### config.mk
export PLATFORM = asap7
export DESIGN_NAME = bmem_burst_ctrl
export DESIGN_NICKNAME = d
export VERILOG_FILES = /design/src/rtl/bmem_pkg.sv /design/src/rtl/line_deserializer.sv /design/src/rtl/bmem_burst_ctrl.sv
export SDC_FILE = /design/constraint.sdc
export NUM_CORES = 1
export LEC_CHECK = 0
export ABC_CLOCK_PERIOD_IN_PS = 260
export BUFFER_PORTS_ARGS = -buffer_cell BUFx4_ASAP7_75t_R
export CORE_ASPECT_RATIO = 1.5
export CORE_UTILIZATION = 50
export CORNER = TC
export CTS_BUF_LIST = BUFx2_ASAP7_75t_R BUFx4_ASAP7_75t_R BUFx8_ASAP7_75t_R
export CTS_CLUSTER_SIZE = 12
export DETAILED_ROUTE_END_ITERATION = 8
export PLACE_DENSITY = 0.88
export RECOVER_POWER = 50
export SETUP_SLACK_MARGIN = 5.0
export SLEW_MARGIN = 15
export SYNTH_ARGS = -nofsm -noshare
export SYNTH_HDL_FRONTEND = slang
export SYNTH_SLANG_ARGS = --single-unit
### constraint.sdc
# times in ps, capacitances in fF
create_clock -name clk -period 260 [get_ports clk]
set_clock_uncertainty 5 [all_clocks]
set_input_delay 26 -clock clk [delete_from_list [all_inputs] [get_ports clk]]
set_output_delay 26 -clock clk [all_outputs]
set_load 1 [all_outputs]
### src/rtl/bmem_pkg.sv
// bmem_pkg: shared state encoding and geometry for the burst-memory line controller
package bmem_pkg;
    localparam int BEAT_W = 64;
    localparam int BEATS = 4;
    localparam int LINE_W = 256;
    localparam int OFFSET_W = 5;
    typedef enum logic [2:0] {IDLE, RD_REQ, RD_WAIT, WR_BURST, DONE} state_t;
endpackage

### src/rtl/line_deserializer.sv
// line_deserializer: assembles read beats into a cache line, cleared on rst
// Ports: clk, rst, en (store beat), idx (beat slot), beat (beat data), line (assembled line)
module line_deserializer #(
    parameter int BEAT_W = bmem_pkg::BEAT_W,
    parameter int BEATS = bmem_pkg::BEATS
) (
    input  logic                      clk,
    input  logic                      rst,
    input  logic                      en,
    input  logic [$clog2(BEATS)-1:0]  idx,
    input  logic [BEAT_W-1:0]         beat,
    output logic [BEAT_W*BEATS-1:0]   line
);
    always_ff @(posedge clk) begin
        if (rst) line <= '0;
        else if (en) line[int'(idx)*BEAT_W +: BEAT_W] <= beat;
    end
endmodule

### src/rtl/bmem_burst_ctrl.sv
// bmem_burst_ctrl: converts cache line read/write-back requests into 4-beat burst-memory transfers
// Cache side: req_addr, req_read, req_write, req_wdata -> req_ready, resp_valid, resp_rdata
// Memory side: bmem_addr, bmem_read, bmem_write, bmem_wdata <- bmem_ready, bmem_raddr, bmem_rdata, bmem_rvalid
// Optional BMEM_ADDR_CHECK_EN adds sticky output err for stray or mis-tagged read beats
module bmem_burst_ctrl #(
    parameter int BEAT_W = bmem_pkg::BEAT_W,
    parameter int BEATS = bmem_pkg::BEATS
) (
    input  logic                     clk,
    input  logic                     rst,
    input  logic [31:0]              req_addr,
    input  logic                     req_read,
    input  logic                     req_write,
    input  logic [BEAT_W*BEATS-1:0]  req_wdata,
    output logic                     req_ready,
    output logic                     resp_valid,
    output logic [BEAT_W*BEATS-1:0]  resp_rdata,
    output logic [31:0]              bmem_addr,
    output logic                     bmem_read,
    output logic                     bmem_write,
    output logic [BEAT_W-1:0]        bmem_wdata,
    input  logic                     bmem_ready,
    input  logic [31:0]              bmem_raddr,
    input  logic [BEAT_W-1:0]        bmem_rdata,
    input  logic                     bmem_rvalid
`ifdef BMEM_ADDR_CHECK_EN
    ,
    output logic                     err
`endif
);
    import bmem_pkg::*;
    localparam int CNT_W = $clog2(BEATS);
    localparam logic [CNT_W-1:0] LAST = CNT_W'(BEATS - 1);
    state_t state, state_n;
    logic [CNT_W-1:0] beat;
    logic [31:0] addr_q;
    logic [BEAT_W*BEATS-1:0] line_q;
    logic accept, rd_beat, wr_beat;
    logic unused_bits;
    assign accept = state == IDLE && (req_read || req_write);
    assign rd_beat = state == RD_WAIT && bmem_rvalid;
    assign wr_beat = state == WR_BURST && bmem_ready;
    always_ff @(posedge clk) begin
        if (rst) state <= IDLE;
        else state <= state_n;
    end
    // counter wraps to 0 naturally after the last beat of every burst
    always_ff @(posedge clk) begin
        if (rst) begin
            beat <= '0;
            addr_q <= '0;
            line_q <= '0;
        end else begin
            if (accept) begin
                addr_q <= {req_addr[31:OFFSET_W], {OFFSET_W{1'b0}}};
                line_q <= req_wdata;
            end
            if (rd_beat || wr_beat) beat <= beat + 1'b1;
        end
    end
    // write wins when both requests arrive together
    always_comb begin
        state_n = state;
        case (state)
            IDLE:     state_n = req_write ? WR_BURST : (req_read ? RD_REQ : IDLE);
            RD_REQ:   state_n = bmem_ready ? RD_WAIT : RD_REQ;
            RD_WAIT:  state_n = (rd_beat && beat == LAST) ? DONE : RD_WAIT;
            WR_BURST: state_n = (wr_beat && beat == LAST) ? DONE : WR_BURST;
            DONE:     state_n = IDLE;
            default:  state_n = IDLE;
        endcase
    end
    assign req_ready = state == IDLE;
    assign resp_valid = state == DONE;
    assign bmem_addr = addr_q;
    assign bmem_read = state == RD_REQ;
    assign bmem_write = state == WR_BURST;
    assign bmem_wdata = bmem_write ? line_q[int'(beat)*BEAT_W +: BEAT_W] : '0;
    line_deserializer #(.BEAT_W(BEAT_W), .BEATS(BEATS)) u_deser (
        .clk  (clk),
        .rst  (rst),
        .en   (rd_beat),
        .idx  (beat),
        .beat (bmem_rdata),
        .line (resp_rdata)
    );
`ifdef BMEM_ADDR_CHECK_EN
    assign unused_bits = ^req_addr[OFFSET_W-1:0];
    always_ff @(posedge clk) begin
        if (rst) err <= 1'b0;
        else if (bmem_rvalid && (state != RD_WAIT || bmem_raddr != bmem_addr)) err <= 1'b1;
    end
`else
    assign unused_bits = ^{req_addr[OFFSET_W-1:0], bmem_raddr};
`endif
endmodule

==> summary by stage, run 1 <==
Finish
The repair_antennas step left the layout with diodes totalling 0. The area growth from synthesis to layout is 48.39%. The core utilization of the finished layout is 74.70%.

The finished cells cover 514.5 um2. The number of fill cells is 1965. The leading cell type in the layout, fill and taps excluded is BUFx2_ASAP7_75t_R. The net count of the finished layout is 4686. The library cells used most frequently in the layout, excluding fill and tap cells, are BUFx2_ASAP7_75t_R, BUFx4_ASAP7_75t_R, OA211x2_ASAP7_75t_R.

Cells with a size suffix above 1 make up 62.12% of the layout.

Global route
The aggregate global-route resource usage is 16.74%. The via count of the first global-routing pass was 29940. The pin count of the biggest net entering global routing is 118.

The first-pass GRT wire length is 17310 um. The total overflow left after global routing is 0.

Power and ir drop
The design draws 6.717 mW. The clock network accounts for 29.7% of the total power. In this run the power density over the cells is 13050 nW/um2.

Net switching is 28.13% of the power. Per report_power, the sequential group accounts for 44.5% of the total. In this run the static leakage power is 544.1 nW.

The combinational cell fraction of total power is 25.8%. For this design the total switching power over the nets is 1.889 mW. Across the VDD grid, the largest voltage drop is 10.02 mV. The internal power component is 4.827 mW.

Setup path
Data on the critical path arrives at its endpoint at 350 ps. The worst setup path is launched from a register. The critical path is of the reg -> out type. The slowest cell on the critical path is DFFHQNx3_ASAP7_75t_R. The required time at the worst-slack endpoint is 229 ps. The endpoint class of the critical path is an output pin. Traced cell by cell, the critical path runs through BUFx24 > BUFx12f > NAND2x1 > OA211x2 > OA21x2 > BUFx4. The critical-path maximum fanout is 15. The longest individual stage delay on the worst path is 79 ps.

Floorplanning
The die extent in y is 34.25 um. The die covers 805.0 um2. The initial standard-cell utilization of the core is 50.34%. The region available for standard cell placement spans 688.8 um2. From left edge to right edge, the die measures 23.50 um. The initialized floorplan defines 119 standard-cell rows. The I/O pin total is 746.

Clocking
The number of clock sinks is 544. The root buffer selected by CTS is BUFx8_ASAP7_75t_R. TritonCTS built the clock tree. The TritonCTS buffer count is 59.

The buffer levels on the longest clock path is 3. The clock reaches the later pin of the worst-skew pair after 92 ps. The register clock-pin slew on the reported worst setup and hold paths is 17 ps.

The CTS H-tree depth is 2.

Status
The checks that failed: negative setup slack. The run finished, with violations left.

Routing
The remaining antenna violation count after routing is 0. After the first detailed-routing iteration, the DRC count stood at 1005. The count of unresolved DRC violations after routing is 0. The wire length reported by the detailed router is 13720 um. Dividing the detail-routed via count by the number of cells gives 7.746.

Dividing the detail-routed wire length by the instance count gives 3.000 um. The total vias in the final route is 35420. The first-pass iteration count of the detailed router is 4.

Synthesis
Of the post-synthesis cell area, the dominant cell type holds 45.75%. In the post-synthesis netlist, the biggest area contributors are DFFHQNx1_ASAP7_75t_R, OA211x2_ASAP7_75t_R, NAND2x1_ASAP7_75t_R, INVx1_ASAP7_75t_R, BUFx2_ASAP7_75t_R. The flop and latch count out of synthesis is 544.

The post-synthesis area per instance is 0.1314 um2. The number of instances in the synthesized netlist is 2638. The cell area that synthesis handed to floorplanning was 346.7 um2. The biggest area contributor in the post-synthesis netlist is DFFHQNx1_ASAP7_75t_R. For this run, the number of Yosys warnings is 1.

The number of different library cells used by synthesis comes to 23. The sequential share of the synthesized area is 45.75%.

Place
Once placement finished, the instance area stood at 417.9 um2. Port buffering added 703 buffers. The detailed placer's ending HPWL is 6659 um.

The final weighted congestion of routability-driven global placement is 0.5896.

Timing
The total count of max-transition violations in the final report was 0. The ratio of final minimum period to clock period is 146.7%. The post-route minimum period is 381.4 ps. Setup repair after global routing could not meet its margin everywhere.

For this run, the top clock speed supported by timing is 2622 MHz. The number of endpoints with negative hold slack in the final report came to 0. The transition time at the pin with the least slew margin is 252.6 ps. The total negative setup slack is -25459 ps. On the final layout, the worst hold slack is 4.682 ps.

The max-slew headroom at the worst pin is 21.07%. The number of setup violations in the final report is 590. Setup slack on the critical path of the routed design comes to -121.4 ps.

Hold path
The tightest min-delay check is of the in -> reg type.

Flow run
The max-capacitance violation count is 0.
worst max-delay path, delay by kind of cell, from the launching register on:
family	cells	cell delay (ps)
buf+inv	3	95
flops	1	79
compound gates	2	58
simple gates	1	13
Yosys cell counts (all sizes together):
library cell  instances
AOI211                1
AO21                 66
AND5                  2
AO32                  1
AND2                  3
NAND2               606
TIELO                 1
OR3                   2
DFFHQN              544
BUF                 244
AND3                  6
OA211               668
NOR2                  2
OA21                 65
NAND3                 1
INV                 418
OR4                   3
OR2                   2
OAI21                 2
AND4                  1
power by group through the flow:
stage | Sequential, mW | Combinational [mW] | Clock, mW
floorplan | 3.02 | 0.976 | 0
global placement | 3.04 | 1.25 | 0
detailed placement | 3.04 | 1.26 | 0
CTS | 2.96 | 1.51 | 1.95
global route | 2.99 | 1.77 | 2.05
finish | 2.99 | 1.73 | 1.99
sequential cells by signal, indices dropped and copies added (netlist names):
register,cells
line_q,256
u_deser.line,256
bmem_addr,27
state,3
beat,2
cells by family (layout without fill, tap and decap cells):
group / count (synthesis) / in the layout / synth area share, %
AOI/OAI and AO/OA: 803 / 803 / 26.20
other: 1 / 5 / 0.01262
DFF: 544 / 544 / 45.75
and+or+nand+nor: 628 / 628 / 15.90
buffers and inverters: 662 / 2355 / 12.14
repair_timing:
| item | in CTS | in global routing |
|---|---|---|
| setup buffers | 16 | 8 |
| resized for setup | 66 | 71 |
| hold endpoints to repair | 544 | 246 |
| endpoints found under the setup margin | 593 | 606 |
| cloned | 6 | 14 |
| hold buffers | 718 | 246 |
| pin swaps | 5 | 17 |
path summary, 6_finish.rpt:
| check | slack (ps) | start | depth (start not counted) | to |
|---|---|---|---|---|
| worst max-delay path | -121 | beat[0] | 6 | bmem_wdata[50] |
| worst min register to register | 78 | u_deser.line[75] | 2 | u_deser.line[75] |
| worst min-delay path | 5 | req_wdata[145] | 4 | line_q[145] |
| worst max register to register | -77 | beat[0] | 9 | u_deser.line[227] |
metal layers:
layer / share of wire [%] / vias to the layer above / routed length, um / track usage [%]
M6: 0.066 / 2 / 9 / 0
M1: - / 12100 / - / -
M3: 50 / 4619 / 6844 / 35.13
M4: 18 / 785 / 2536 / 8.200
M5: 5.7 / 18 / 776 / 4.547
M2: 26 / 17900 / 3552 / 33.82
M7: 0 / - / 0 / 0
final cells by class:
type,instances,area (um2),share of cell area [%]
timing repair buffer,1837,168.3,32.71
clock inverter,8,0.5395,0.1048
multi-input combinational,1431,146.7,28.52
sequential,544,158.7,30.84
tie,5,0.2187,0.04251
clock buffer,92,14.67,2.851
inverter,418,18.41,3.579
tap,238,6.940,1.349
per-stage QoR:
| step | cells | setup slack, ps |
|---|---|---|
| finish | 4573 | -121.4 |
| global route | 4573 | -132.9 |
| CTS | 4306 | -111.3 |
| detailed placement | 3466 | -21.81 |
| global placement | 3466 | -18.50 |
| floorplan | 2642 | -4.654 |
Note: power is estimated with default switching activity, not from simulation.
==> inputs of run 2 (changes only) <==
ABC_CLOCK_PERIOD_IN_PS = 465   (was 260)
CORE_UTILIZATION = 59   (was 50)
PLACE_DENSITY = 0.95   (was 0.88)
clock period = 465 ps   (was 260 ps; I/O delays follow)
==> summary by stage, run 2 (synthesis gave the netlist of run 1 again) <==
Routing
The total vias in the final route is 32190 (was 35420). The initial DRC count was 993 (was 1005). The detailed-route wire length per cell is 3.139 um (was 3.000 um).

The highest layer touched by signal routing is M7. The count of unresolved DRC violations after routing is 0 (unchanged). The length of routed M4 wiring came to 2542 um (was 2536 um). The detailed-route vias per instance is 8.107 (was 7.746).

The total length of routed M3 wires is 6088 um (was 6844 um). The length of routed wiring on M2 is 3094 um (was 3552 um). The remaining antenna violation count after routing came to 0 (unchanged). The first-pass iteration count of the detailed router was 6 (was 4). The wire length reported by the detailed router is 12460 um (was 13720 um).

Global route
The first-pass GRT wire length was 16410 um (was 17310 um). The total global routing overflow was 0 (unchanged). The via count of the first global-routing pass came to 28050 (was 29940).

The aggregate global-route resource usage was 18.68% (was 16.74%). The pin count of the biggest net entering global routing is 201 (was 118).

Place
The number of buffers added on ports was 703 (unchanged). The detailed placer's ending HPWL is 6383 um (was 6659 um). The final weighted congestion of routability-driven global placement is 0.6118 (was 0.5896). The number of placed instances, taps included was 3351 (was 3466).

Power and ir drop
The power density over the cells is 7861 nW/um2 (was 13050 nW/um2). The internal power component is 2.607 mW (was 4.827 mW). The net switching component of the power came to 999.2 uW (was 1.889 mW).

The post-layout total power is 3.606 mW (was 6.717 mW). The proportion of total power due to net switching is 27.71% (was 28.13%). The portion of total power attributed to the clock network is 31.3% (was 29.7%). The relative contribution of sequential cells to total power is 46.2% (was 44.5%). The combinational cell fraction of total power is 22.5% (was 25.8%).

The worst-case vdd ir drop is 3.506 mV (was 10.02 mV). The leakage power came to 462.1 nW (was 544.1 nW).

Finish
The total number of nets in the final design came to 4095 (was 4686). The area growth from synthesis to layout is 32.31% (was 48.39%). The share of cells above drive strength 1 is 56.00% (was 62.12%). The leading cell type in the layout, fill and taps excluded is BUFx4_ASAP7_75t_R (was BUFx2_ASAP7_75t_R). Commonest non-fill, non-tap cells in the layout: BUFx4_ASAP7_75t_R, OA211x2_ASAP7_75t_R, NAND2x1_ASAP7_75t_R (was BUFx2_ASAP7_75t_R, BUFx4_ASAP7_75t_R, OA211x2_ASAP7_75t_R). The number of antenna cells inserted is 0 (unchanged). The number of non-filler instances in the completed layout is 3970 (was 4573). The core utilization of the finished layout is 78.87% (was 74.70%).

Clocking
The later-pin clock latency in the skew report was 93 ps (was 92 ps). The clock tree from TritonCTS is done (unchanged). The CTS H-tree depth is 2 (unchanged). The number of clock sinks came to 544 (unchanged). The register clock-pin slew on the reported worst setup and hold paths came to 20 ps (was 17 ps). The TritonCTS buffer count is 57 (was 59). The buffer levels on the longest clock path is 3 (unchanged). The root buffer selected by CTS was BUFx8_ASAP7_75t_R (unchanged).

Setup path
The capture instance of the worst register-to-register path was u_deser.line[220] (was u_deser.line[227]). The critical-path maximum fanout is 94 (was 15). The critical setup path kind is reg -> reg (was reg -> out). The worst setup slack for register-to-register paths is -18 ps (was -77 ps).

The slowest cell on the critical path is DFFHQNx3_ASAP7_75t_R (unchanged). The required time at the worst-slack endpoint is 538 ps (was 229 ps). The longest individual stage delay on the worst path is 85 ps (was 79 ps). The launching element type of the critical path is a register (unchanged). Cell Chain, Critical Path: BUFx2 > OR2x2 > OR4x1 > BUFx3 > NAND2x1 > OA211x2 (was BUFx24 > BUFx12f > NAND2x1 > OA211x2 > OA21x2 > BUFx4). The origin of the critical flop-to-flop path is beat[0] (unchanged). The endpoint class of the critical path is a register (was output pin). The data arrival time of the critical path is 555 ps (was 350 ps). The depth of the most critical reg-to-reg path came to 6 (was 9).

Hold path
The number of instances on the worst hold path came to 3 (was 4). The origin of the worst min-delay path is req_wdata[20] (was req_wdata[145]). The terminating pin of the worst hold path is line_q[20] (was line_q[145]). The worst min-delay path class is in -> reg (unchanged).

Status
Failing checks: max-slew violations, negative setup slack (was negative setup slack). Result of the run: finished, violations left (unchanged).

Timing
Based on the critical path, the design can be clocked at up to 2072 MHz. The final worst setup slack is -17.55 ps (was -121.4 ps). The total negative setup slack was -134.2 ps (was -25459 ps). The post-route minimum period is 482.6 ps. The number of setup violations in the final report was 22 (was 590). The ratio of final minimum period to clock period is 103.8%. The transition time at the pin with the least slew margin was 402.3 ps (was 252.6 ps).

The final hold slack is 4.558 ps (was 4.682 ps). The total count of max-transition violations in the final report is 249 (was 0). The max-slew headroom at the worst pin is -25.73% (was 21.07%). The number of endpoints with negative hold slack in the final report is 0 (unchanged).

Floorplanning
The number of cell rows is 109 (was 119). The width of the chip is 21.79 um (was 23.50 um). The floorplan core area is 581.7 um2 (was 688.8 um2). The die extent in y is 31.69 um (was 34.25 um).

The area enclosed by the die boundary is 690.6 um2 (was 805.0 um2). The initial standard-cell utilization of the core is 59.61% (was 50.34%). The I/O pin total is 746 (unchanged).

Flow run
The max-capacitance violation count came to 0 (unchanged).
[run 2: critical path, delay by kind of cell, from the launching register on]
family | cells | cell delay, ps
flip-flops | 1 | 85
AO/OA/AOI/OAI | 1 | 38
AND/OR/NAND/NOR | 3 | 132
buffers and inverters | 2 | 117
[run 2: power groups by stage]
stage	Clock, mW	Combinational (mW)	Sequential (mW)
floorplan	0	0.545	1.69
global placement	0	0.653	1.70
detailed placement	0	0.664	1.70
CTS	1.10	0.727	1.66
global route	1.16	0.823	1.67
finish	1.13	0.811	1.67
[run 2: worst max-delay path by stage]
stage / start / to / slack (ps) / depth (start not counted)
floorplan: state[1] / u_deser.line[132] / 197 / 6
detailed placement: state[2] / line_q[145] / 103 / 6
finish: beat[0] / u_deser.line[220] / -18 / 6
global route: beat[0] / bmem_wdata[36] / -5 / 5
global placement: state[2] / line_q[22] / 113 / 6
CTS: beat[0] / bmem_wdata[32] / 10 / 5
[run 2: cell type report]
type,count,area [um2]
Inverter,418,18.34
Clock inverter,9,0.6269
Fill cell,1563,122.9
Tie cell,5,0.2187
Tap cell,218,6.357
Sequential cell,544,158.7
Clock buffer,97,15.03
Multi-Input combinational cell,1431,146.3
Timing Repair Buffer,1248,113.2
[run 2: what timing repair did]
item / in CTS / in global routing
endpoints found under the hold margin: 541 / 149
hold buffers: 368 / 141
setup endpoints to repair: 0 / 37
gates resized for setup: 0 / 6
setup buffers: 0 / 3
[run 2: through the flow]
stage	instance area (um2)	worst slack, ps
floorplan	346.9	196.7
global placement	405.6	112.9
detailed placement	405.6	103.5
CTS	448.1	10.50
global route	458.7	-5.399
finish	458.7	-17.55
[run 2: layer usage]
metal | GRT usage, % | vias to the layer above
M4 | 10.79 | 719
M7 | 0 | -
M3 | 38.66 | 4462
M5 | 5.367 | 33
M2 | 36.60 | 16050
M1 | - | 10920
M6 | 0 | 4
==> inputs of run 3 (changes only) <==
CORE_UTILIZATION = 45   (was 59)
PLACE_DENSITY = 0.79   (was 0.95)
TNS_END_PERCENT = 1   (was unset)
==> summary by stage, run 3 (synthesis gave the netlist of run 1 again) <==
Routing
The remaining antenna violation count after routing is 0 (unchanged). The detailed-route vias per instance came to 7.150 (was 8.107). The length of routed wiring on M2 is 3321 um (was 3094 um). The count of unresolved DRC violations after routing came to 0 (unchanged).

The total length of routed M3 wires is 4770 um (was 6088 um). The wire length reported by the detailed router was 10280 um (was 12460 um). The total vias in the final route is 29660 (was 32190). The detailed-route wire length per cell was 2.479 um (was 3.139 um). The length of routed M4 wiring is 1764 um (was 2542 um). The initial DRC count is 791 (was 993). The first-pass iteration count of the detailed router was 4 (was 6).

Hold path
The terminating pin of the worst hold path was line_q[38] (was line_q[20]). The number of instances on the worst hold path is 3 (unchanged). The origin of the worst min-delay path is req_wdata[38] (was req_wdata[20]). The worst min-delay path class is in -> reg (unchanged).

Finish
The area growth from synthesis to layout came to 35.52% (was 32.31%). The number of antenna cells inserted came to 0 (unchanged). The core utilization of the finished layout was 61.54% (was 78.87%). The leading cell type in the layout, fill and taps excluded is BUFx4_ASAP7_75t_R (unchanged). Commonest non-fill, non-tap cells in the layout: BUFx4_ASAP7_75t_R, BUFx2_ASAP7_75t_R, OA211x2_ASAP7_75t_R (was BUFx4_ASAP7_75t_R, OA211x2_ASAP7_75t_R, NAND2x1_ASAP7_75t_R). The number of non-filler instances in the completed layout is 4148 (was 3970). The share of cells above drive strength 1 came to 57.52% (was 56.00%). The total number of nets in the final design is 4246 (was 4095).

Timing
The post-route minimum period is 463.4 ps (was 482.6 ps). Setup repair after global routing could not meet its margin everywhere. The total count of max-transition violations in the final report was 330 (was 249). The number of endpoints with negative hold slack in the final report came to 0 (unchanged). The final worst setup slack is 1.644 ps (was -17.55 ps). The transition time at the pin with the least slew margin was 411.5 ps (was 402.3 ps). The final hold slack came to 6.785 ps (was 4.558 ps). The number of setup violations in the final report was 0 (was 22). The maximum clock rate was 2158 MHz (was 2072 MHz). The ratio of final minimum period to clock period is 99.65% (was 103.8%).

The max-slew headroom at the worst pin is -28.59% (was -25.73%).

Global route
The M2 track demand over resource was 28.12% (was 36.60%). The total global routing overflow came to 0 (unchanged). The pin count of the biggest net entering global routing is 135 (was 201). The via count of the first global-routing pass is 26840 (was 28050).

The first-pass GRT wire length is 14870 um (was 16410 um). The aggregate global-route resource usage is 12.94% (was 18.68%). The most crowded layer after global routing is M2 (was M3). The M4 demand-to-capacity share in global routing is 7.306% (was 10.79%). The M3 track utilization from global routing came to 24.85% (was 38.66%).

Floorplanning
The width of the chip is 24.66 um (was 21.79 um). The area enclosed by the die boundary is 887.8 um2 (was 690.6 um2). The number of cell rows is 125 (was 109). The initial standard-cell utilization of the core came to 45.41% (was 59.61%). The floorplan core area came to 763.6 um2 (was 581.7 um2). The die extent in y is 36.00 um (was 31.69 um). The I/O pin total came to 746 (unchanged).

Clocking
The clock tree from TritonCTS is done (unchanged). The post-CTS repair timing setup buffer count is 0 (unchanged). The number of clock sinks was 544 (unchanged). The buffer levels on the longest clock path is 3 (unchanged).

The CTS H-tree depth is 2 (unchanged). The later-pin clock latency in the skew report is 93 ps (about the same). The TritonCTS buffer count is 61 (was 57). The register clock-pin slew on the reported worst setup and hold paths is 16 ps (was 20 ps). The root buffer selected by CTS is BUFx8_ASAP7_75t_R (unchanged).

Setup path
The capture instance of the worst register-to-register path is u_deser.line[222] (was u_deser.line[220]). The slowest cell on the critical path was DFFHQNx3_ASAP7_75t_R (unchanged). The data arrival time of the critical path came to 412 ps (was 555 ps). The depth of the most critical reg-to-reg path is 4 (was 6).

The critical setup path kind is reg -> out (was reg -> reg). The worst setup slack for register-to-register paths came to 15 ps (was -18 ps). The longest individual stage delay on the worst path is 96 ps (was 85 ps). Cell Chain, Critical Path: BUFx10 > OA211x2 > OA21x2 > BUFx4 (was BUFx2 > OR2x2 > OR4x1 > BUFx3 > NAND2x1 > OA211x2).

The required time at the worst-slack endpoint was 414 ps (was 538 ps). The endpoint class of the critical path is an output pin (was register). The launching element type of the critical path is a register (unchanged). The origin of the critical flop-to-flop path is beat[0] (unchanged). The critical-path maximum fanout is 90 (was 94).

Power and ir drop
The worst-case vdd ir drop is 2.814 mV (was 3.506 mV). The combinational cell fraction of total power came to 22.4% (was 22.5%). The relative contribution of sequential cells to total power is 46.8% (was 46.2%). The proportion of total power due to net switching is 26.33% (was 27.71%). The internal power component is 2.605 mW (was 2.607 mW). The portion of total power attributed to the clock network was 30.8% (was 31.3%). The power density over the cells is 7527 nW/um2 (was 7861 nW/um2). The post-layout total power is 3.537 mW (was 3.606 mW). The net switching component of the power is 931.2 uW (was 999.2 uW). The leakage power was 472.1 nW (was 462.1 nW).

Status
Result of the run: finished, violations left (unchanged). Failing checks: max-capacitance violations, max-slew violations (was max-slew violations, negative setup slack).

Place
The number of buffers added on ports came to 703 (unchanged). The detailed placer's ending HPWL came to 6303 um (was 6383 um). The worst slack at placement is 106.8 ps (was 103.5 ps). The final weighted congestion of routability-driven global placement was 0.5995 (was 0.6118). The number of placed instances, taps included is 3394 (was 3351).

Flow run
The max-capacitance violation count came to 2 (was 0).
-- run 3: cell types whose count changed in the layout (fill, tap and decap cells not counted), sizes merged --
cell and change:
BUF +147, CKINVDC +1, INV -2
-- run 3: what timing repair did --
item                       4_1_cts  5_1_grt
gates resized for setup          0        3
setup endpoints to repair        0       39
hold endpoints to repair       541      118
hold buffers                   562       87
-- run 3: metrics by stage --
step,instance area (um2),setup TNS [ps]
2_1_floorplan,346.9,0
3_3_place_gp,407.6,0
3_5_place_dp,407.6,0
4_1_cts,464.0,0
5_1_grt,469.9,-275.9
6_report,469.9,0
-- run 3: how the worst max path moves through the flow --
stage / start / to / slack [ps] / depth (start not counted)
global placement: beat[0] / u_deser.line[94] / 106 / 5
floorplan: state[1] / u_deser.line[132] / 197 / 6
CTS: beat[1] / bmem_wdata[47] / 15 / 4
finish: beat[0] / bmem_wdata[13] / 2 / 4
global route: beat[0] / bmem_wdata[37] / -15 / 4
detailed placement: beat[0] / u_deser.line[88] / 107 / 5
-- run 3: area by class of cell --
type / count / area, um2
clock buffers: 97 / 14.62
clock inverters: 8 / 0.8602
fillers: 3178 / 293.7
inverters: 418 / 18.34
multi-input cells: 1431 / 146.0
flip-flops and latches: 544 / 158.7
well taps: 250 / 7.290
tie cells: 5 / 0.2187
repair buffers: 1395 / 123.9
-- run 3: worst max-delay path, delay by kind of cell (launching register included) --
family | cells | cell delay, ps
buffers and inverters | 2 | 72
flip-flops | 1 | 96
AO/OA/AOI/OAI | 2 | 94
-- run 3: per-layer routing --
layer,vias to the layer above,part of all wire [%]
M4,447,17
M3,2613,46
M5,12,4.0
M2,15360,32
M7,-,0.0097
M6,2,0.078
M1,11220,-
-- run 3: power by group through the flow --
stage                     Combinational (mW)  Sequential, mW  Clock [mW]
after floorplan                        0.545            1.69           0
after global placement                 0.661            1.70           0
after detailed placement               0.666            1.70           0
after CTS                              0.753            1.65        1.10
after global routing                   0.823            1.66        1.14
final                                  0.791            1.66        1.09
